File: src/rtl/timer_dev.sv
// Purpose: programmable down-counting timer (CTRL/PRESET/COUNT) with masked interrupt to CP0.
// Latency: reads are combinational; with PRESET=P>=1, IRQ rises P+3 edges after the En=1 write.
// Backpressure: none; every write is accepted on the edge it is presented.
module timer_dev #(
  parameter logic [31:0] PRESET_RST = 32'h0
) (
  input  logic        clk,
  input  logic        reset,
  input  logic [1:0]  Addr,
  input  logic        WE,
  input  logic [3:0]  BE,
  input  logic [31:0] DIn,
  output logic [31:0] DOut,
  output logic        IRQ
);

  localparam logic [1:0] OFS_CTRL   = 2'd0;
  localparam logic [1:0] OFS_PRESET = 2'd1;
  localparam logic [1:0] OFS_COUNT  = 2'd2;

  typedef enum logic [1:0] {
    S_IDLE = 2'd0,
    S_LOAD = 2'd1,
    S_CNT  = 2'd2,
    S_INT  = 2'd3
  } state_t;

  // ctrl bits: [0] En, [2:1] Mode, [3] IM
  logic [3:0]  ctrl_q,     ctrl_d;
  logic [31:0] preset_q,   preset_d;
  logic [31:0] count_q,    count_d;
  logic        irq_flag_q, irq_flag_d;
  state_t      state_q,    state_d;

  // Next-state: FSM first, then software writes layered on top so they win on collisions.
  always_comb begin
    ctrl_d     = ctrl_q;
    preset_d   = preset_q;
    count_d    = count_q;
    irq_flag_d = irq_flag_q;
    state_d    = state_q;

    case (state_q)
      S_IDLE: begin
        if (ctrl_q[0]) state_d = S_LOAD;
      end
      S_LOAD: begin
        // Uses the registered PRESET, so a same-edge PRESET write only affects the next load.
        count_d    = preset_q;
        irq_flag_d = 1'b0;
        state_d    = S_CNT;
      end
      S_CNT: begin
        if (!ctrl_q[0]) begin
          state_d = S_IDLE;
        end else if (count_q > 32'd1) begin
          count_d = count_q - 32'd1;
        end else begin
          // 0 and 1 both expire here, so the count never wraps below zero.
          count_d = 32'd0;
          state_d = S_INT;
        end
      end
      S_INT: begin
        irq_flag_d = 1'b1;
        if (ctrl_q[2:1] == 2'b01) begin
          state_d = S_LOAD;
        end else begin
          ctrl_d[0] = 1'b0;
          state_d   = S_IDLE;
        end
      end
      default: state_d = S_IDLE;
    endcase

    if (WE) begin
      case (Addr)
        OFS_CTRL: begin
          if (BE != 4'b0000) begin
            irq_flag_d = 1'b0;
            if (BE[0]) ctrl_d = DIn[3:0];
          end
        end
        OFS_PRESET: begin
          for (int n = 0; n < 4; n++) begin
            if (BE[n]) preset_d[8*n +: 8] = DIn[8*n +: 8];
          end
        end
        default: ;  // COUNT is read-only, offset 3 is reserved
      endcase
    end
  end

  // Register all state; reset acts immediately, independent of the clock.
  always_ff @(posedge clk or negedge reset) begin
    if (!reset) begin
      ctrl_q     <= 4'h0;
      preset_q   <= PRESET_RST;
      count_q    <= 32'h0;
      irq_flag_q <= 1'b0;
      state_q    <= S_IDLE;
    end else begin
      ctrl_q     <= ctrl_d;
      preset_q   <= preset_d;
      count_q    <= count_d;
      irq_flag_q <= irq_flag_d;
      state_q    <= state_d;
    end
  end

  // Read mux straight off the registers.
  always_comb begin
    DOut = 32'h0;
    case (Addr)
      OFS_CTRL:   DOut = {28'h0, ctrl_q};
      OFS_PRESET: DOut = preset_q;
      OFS_COUNT:  DOut = count_q;
      default:    DOut = 32'h0;
    endcase
  end

  assign IRQ = irq_flag_q & ctrl_q[3];

endmodule

File: config.mk
export PLATFORM = asap7
export DESIGN_NAME = timer_dev
export DESIGN_NICKNAME = d
export VERILOG_FILES = /design/src/rtl/timer_dev.sv
export SDC_FILE = /design/constraint.sdc
export NUM_CORES = 1
export LEC_CHECK = 0
export BUFFER_PORTS_ARGS = -buffer_cell BUFx4_ASAP7_75t_R
export CELL_PAD_IN_SITES_DETAIL_PLACEMENT = 0
export CELL_PAD_IN_SITES_GLOBAL_PLACEMENT = 2
export CORE_MARGIN = 2
export CORE_UTILIZATION = 43
export CORNER = BC
export CTS_BUF_LIST = BUFx2_ASAP7_75t_R BUFx4_ASAP7_75t_R BUFx8_ASAP7_75t_R
export CTS_CLUSTER_DIAMETER = 40
export DETAILED_ROUTE_END_ITERATION = 10
export MAX_ROUTING_LAYER = M5
export PLACE_DENSITY_LB_ADDON = 0.1
export SETUP_SLACK_MARGIN = 5.0
export SYNTH_ARGS = -nofsm -noshare
export SYNTH_HDL_FRONTEND = slang
export SYNTH_SLANG_ARGS = --single-unit
File: constraint.sdc
# times in ps, capacitances in fF
create_clock -name clk -period 440 [get_ports clk]
set_input_delay 88 -clock clk [delete_from_list [all_inputs] [get_ports clk]]
set_output_delay 88 -clock clk [all_outputs]
set_load 1 [all_outputs]
-- Word-level counts from Yosys, hierarchy flattened
Index checks and enable logic that the tools add are counted.
- memories kept: 0
- output and inout bits: 33
- logic and storage cells: 51
- input bits: 41
- memory bits (writable): 0
- register bits: 71
- latch bits: 0
- memory bits (read-only): 0
- shift-type cells: 0
- multipliers: 0
- equality and inequality tests: 9
- multiplexer cells: 19
- order comparisons: 1
- bitwise logic cells: 1
- add/subtract/negate cells: 1
- div/mod/pow operators: 0
- reductions and logical operators: 11
- operators with widths (kind ; count):
    32-bit one-hot mux with 3 select lines ; 1
    32-bit 2-to-1 mux ; 2
    32-bit one-hot mux with 2 select lines ; 1
    32-bit by 1-bit > comparator with 1-bit output (second input constant) ; 1
    32-bit by 1-bit subtractor with 32-bit output (second input constant) ; 1
    3-bit AND reduction ; 4
    1-bit 2-to-1 mux ; 10
    2-bit one-hot mux with 4 select lines ; 1
    2-bit by 1-bit == test with 1-bit output (second input constant) ; 3
    2-bit == test (second input constant) ; 3
    2-bit 2-to-1 mux ; 3
    2-bit zero test ; 2
    2-bit inequality test (second input constant) ; 2
    2-bit AND reduction ; 2
    4-bit AND reduction ; 1
    4-bit nonzero test ; 1
    3-bit inequality test (second input constant) ; 1
    1-bit one-hot mux with 2 select lines ; 1
    2-bit nonzero test ; 1
    1-bit AND ; 1

-- Logic depth before layout (Yosys ltp)
- word-level depth: 7
- depth in mapped cells: 8
- gate-level depth less buffers: 5

-- Least setup slack after synthesis
OpenSTA, ideal clock, no wires.
- path type: input -> output
- start: in Addr[1]
- end: out DOut[11]
- stages on the path: 5
- slack: 145.5 ps
- data required time: 352.0 ps
- buffers on the path: 2
- data arrival time: 206.5 ps
- path through: BUFx2 > INVx1 > NAND2x1 > BUFx2 > OAI22x1
- longest elaborated chain between the ends: 2
- elaborated cells between the ends (all ways): 4
- classes of those cells: eq/ne (2); mux (1); reduce/logical (1)
- RTL lines (element ; line ; source):
    from (decl) ; 9 ; input logic [1:0] Addr,
    2-bit == test (tied with other cells) ; 114 ; case (Addr)
    32-bit one-hot mux with 3 select lines * ; 114 ;
    to (decl) ; 13 ; output logic [31:0] DOut,
Every way passes the cells marked *; elsewhere a longest branch is shown, timed or not.

-- Worst setup path in the final report
- start: in Addr[0]
- end: out DOut[7]
Same word-level chain as after synthesis.

==> results.yml <==
timing:
  post-route-period-util_pct: 71.3
  hold_violations: 0
  finalSetupViolations: 0
  finalCriticalPeriod_ps: 314
  relSlewSlack_pct: 36.8
  worstMarginPinSlew_ps: 202
  fin_skew_ps: 3.07
  rsz0062_at_grt: "false"
  setup_tns_ps: 0
  finalMaxSlewViolations: 0
  fmax_mhz: 3190
grt:
  grt_pass1_vias: 4790
  grt-ovfl-total: 0
  grt_pass1_wl_um: 2580
  track_usage_pct: 9.17
  grt_max_degree: 72
synth:
  synth_area_leaders: "DFFASRHQNx1, AO21x1, NAND2x1"
  yosys.area.top_type: "DFFASRHQNx1"
  synth.distinct_cells: 33
  synth-main-ff-cell: "DFFASRHQNx1"
  syn_area_per_cell_um2: 0.136
  netlist.area_leader.share_pct: 38.3
  async_reset_ff_share_pct: 100
  synth_area_um2: 70.3
  yosys-top-cells-count: "AO21x1, DFFASRHQNx1, NAND2x1"
  seq_area_frac_synth_pct: 38.3
  yosys_warnings: 1
  ys_ff_latch: 71
  synth_cells: 516
  synth.most_common_cell: "AO21x1"
critical_path:
  critPathKind: "in -> out"
  crit_path_cell_trace: "BUFx4 > INVx1 > NAND2x1 > BUFx3 > OAI22x1 > BUFx4"
  cp-start-kind: "input port"
  path_max_fanout: 19
  rr_startpoint: "count_q[10]"
  r2r_setup_slack_ps: 142
  critical_path.startpoint: "Addr[0]"
  r2r_end: "count_q[15]"
  cp.required_ps: 352
  crit_path_max_incr_delay_ps: 33
  critPathSlowestCell: "BUFx3"
  endpoint_kind: "output port"
  cp.arrival_ps: 226
  path_common_cell: "BUFx4"
  r2r_cells: 6
  cp-endpoint: "DOut[7]"
drt:
  drcViolationCount: 0
  post_drt_wl_per_cell_um: 2.32
  wl_um: 1660
  vias: 5341
  drtPass1Iterations: 4
  drt-m2-wl_um: 661
  m3_length_um: 780
  wl_m4_um: 162
  drt-vias-per-instance: 7.45
  drt_iter0_drc: 148
  ant_nets: 0
final_layout:
  final_cells: 717
  drive_gt1_share_pct: 25.6
  multi_input_area_um2: 37.6
  nFillCells: 891
  antenna_cells: 0
  regArea_um2: 26.9
  nets: 661
  syn_to_final_growth_pct: 14.8
die:
  io_pins: 74
  row_count: 46
  die_h_um: 16.8
  die_w_um: 16.8
  die_area_um2: 282
  core_um2: 158
  start_util_pct: 44.6
placement:
  dpl.hpwl_um: 1190
  port_buffers: 73
  dp_cells: 701
  gp_congestion: 0.621
clock_network:
  hold_buffers: 0
  root_buffer: "BUFx4"
  cts_buffer_depth: 2
  cts_tree: "built"
  cts_resized: 0
  h-tree-depth: 3
  cts_buffers: 9
  cts.reportedPaths.clkPinSlew_ps: 17
  clkLatencyLatePin_ps: 48
  cts_setup_buffers: 0
  clock-sinks: 71
pwr:
  powerDensity_nw_per_um2: 15400
  ir_worst_vdd_mv: 3.19
  p_leak_nw: 38.8
flow_run:
  cap_violations: 0
worst_hold_path:
  worstHoldPathType: "reg -> reg"
  hp-start: "preset_q[31]"
status:
  status: "complete, no violations"
==> stage by stage <==
stage	instance area (um2)	utilization [%]	hold WS [ps]	worst slack (ps)	total power, W
2_1_floorplan	73.4	-	42.6	146	0.00103
3_3_place_gp	79.2	50.3	44.1	133	0.00108
3_5_place_dp	79.2	50.3	44.8	130	0.00109
4_1_cts	80.7	51.2	43.4	130	0.00125
5_1_grt	80.7	51.2	44.3	123	0.00129
6_report	80.7	51.2	42.6	126	0.00124
==> critical path, delay by kind of cell <==
| kind | cells | cell delay, ps |
|---|---|---|
| and+or+nand+nor | 1 | 14 |
| buffers and inverters | 4 | 91 |
| AOI/OAI and AO/OA | 1 | 17 |
==> cell usage in the layout, fill, tap and decap left out, types with 2 or more instances in the layout <==
cell / n
INVx2: 2
OR3x1: 3
AND5x1: 6
OR4x1: 3
BUFx3: 6
DFFASRHQNx1: 71
TIEHIx1: 71
AO21x1: 73
BUFx4: 82
AO31x2: 3
OA211x2: 15
INVx1: 21
AND3x1: 13
OA21x2: 13
INVx3: 3
OAI21x1: 5
NAND2x1: 61
AOI21x1: 12
OA31x2: 2
AND2x2: 22
OAI22x1: 32
AND4x1: 20
NOR2x1: 45
AND4x2: 8
AO32x1: 24
==> state kept, by name, indices dropped and copies added, names as in the netlist <==
signal      flops
count_q        32
preset_q       32
ctrl_q          4
state_q         2
irq_flag_q      1
==> area by class of cell <==
| type | instances | share of cell area, % |
|---|---|---|
| multi-input cells | 367 | 46.6 |
| flip-flops and latches | 71 | 33.3 |
| repair buffers | 79 | 9.88 |
| tie cells | 71 | 3.85 |
| well taps | 92 | 3.32 |
| clock buffers | 10 | 1.35 |
| inverters | 21 | 1.14 |
| clock inverters | 6 | 0.524 |
==> metal layers <==
layer  global-route usage [%]  up-vias  part of all wire [%]
M1                          -     1995                     -
M2                       16.4     2985                    40
M3                       13.4      309                    47
M4                       2.34       52                   9.8
M5                       2.22        0                   3.3
M6                          -        0                     0
M7                          -        -                     0
==> worst min path at each step <==
stage	end	cells after the start
2_1_floorplan	count_q[31]	1
6_report	count_q[31]	1
3_3_place_gp	count_q[31]	1
3_5_place_dp	count_q[31]	1
4_1_cts	count_q[31]	1
5_1_grt	count_q[31]	1
==> cell families (layout without fill, tap and decap cells) <==
family / count (synthesis) / count (layout) / share of synthesized area [%]
AOI/OAI and AO/OA: 182 / 182 / 29.2
other: 1 / 71 / 0.0622
and+or+nand+nor: 185 / 185 / 24.3
DFF: 71 / 71 / 38.3
buffers and inverters: 77 / 116 / 8.15
==> report_power, final <==
group	internal (W)	switching [W]	leakage, nW
sequential	0.000355	0.000179	8.44
clock	0.0000653	0.0000940	1.11
combinational	0.000303	0.000246	29.3
total	0.000723	0.000519	38.8
Power figures use the tool's default switching activity.
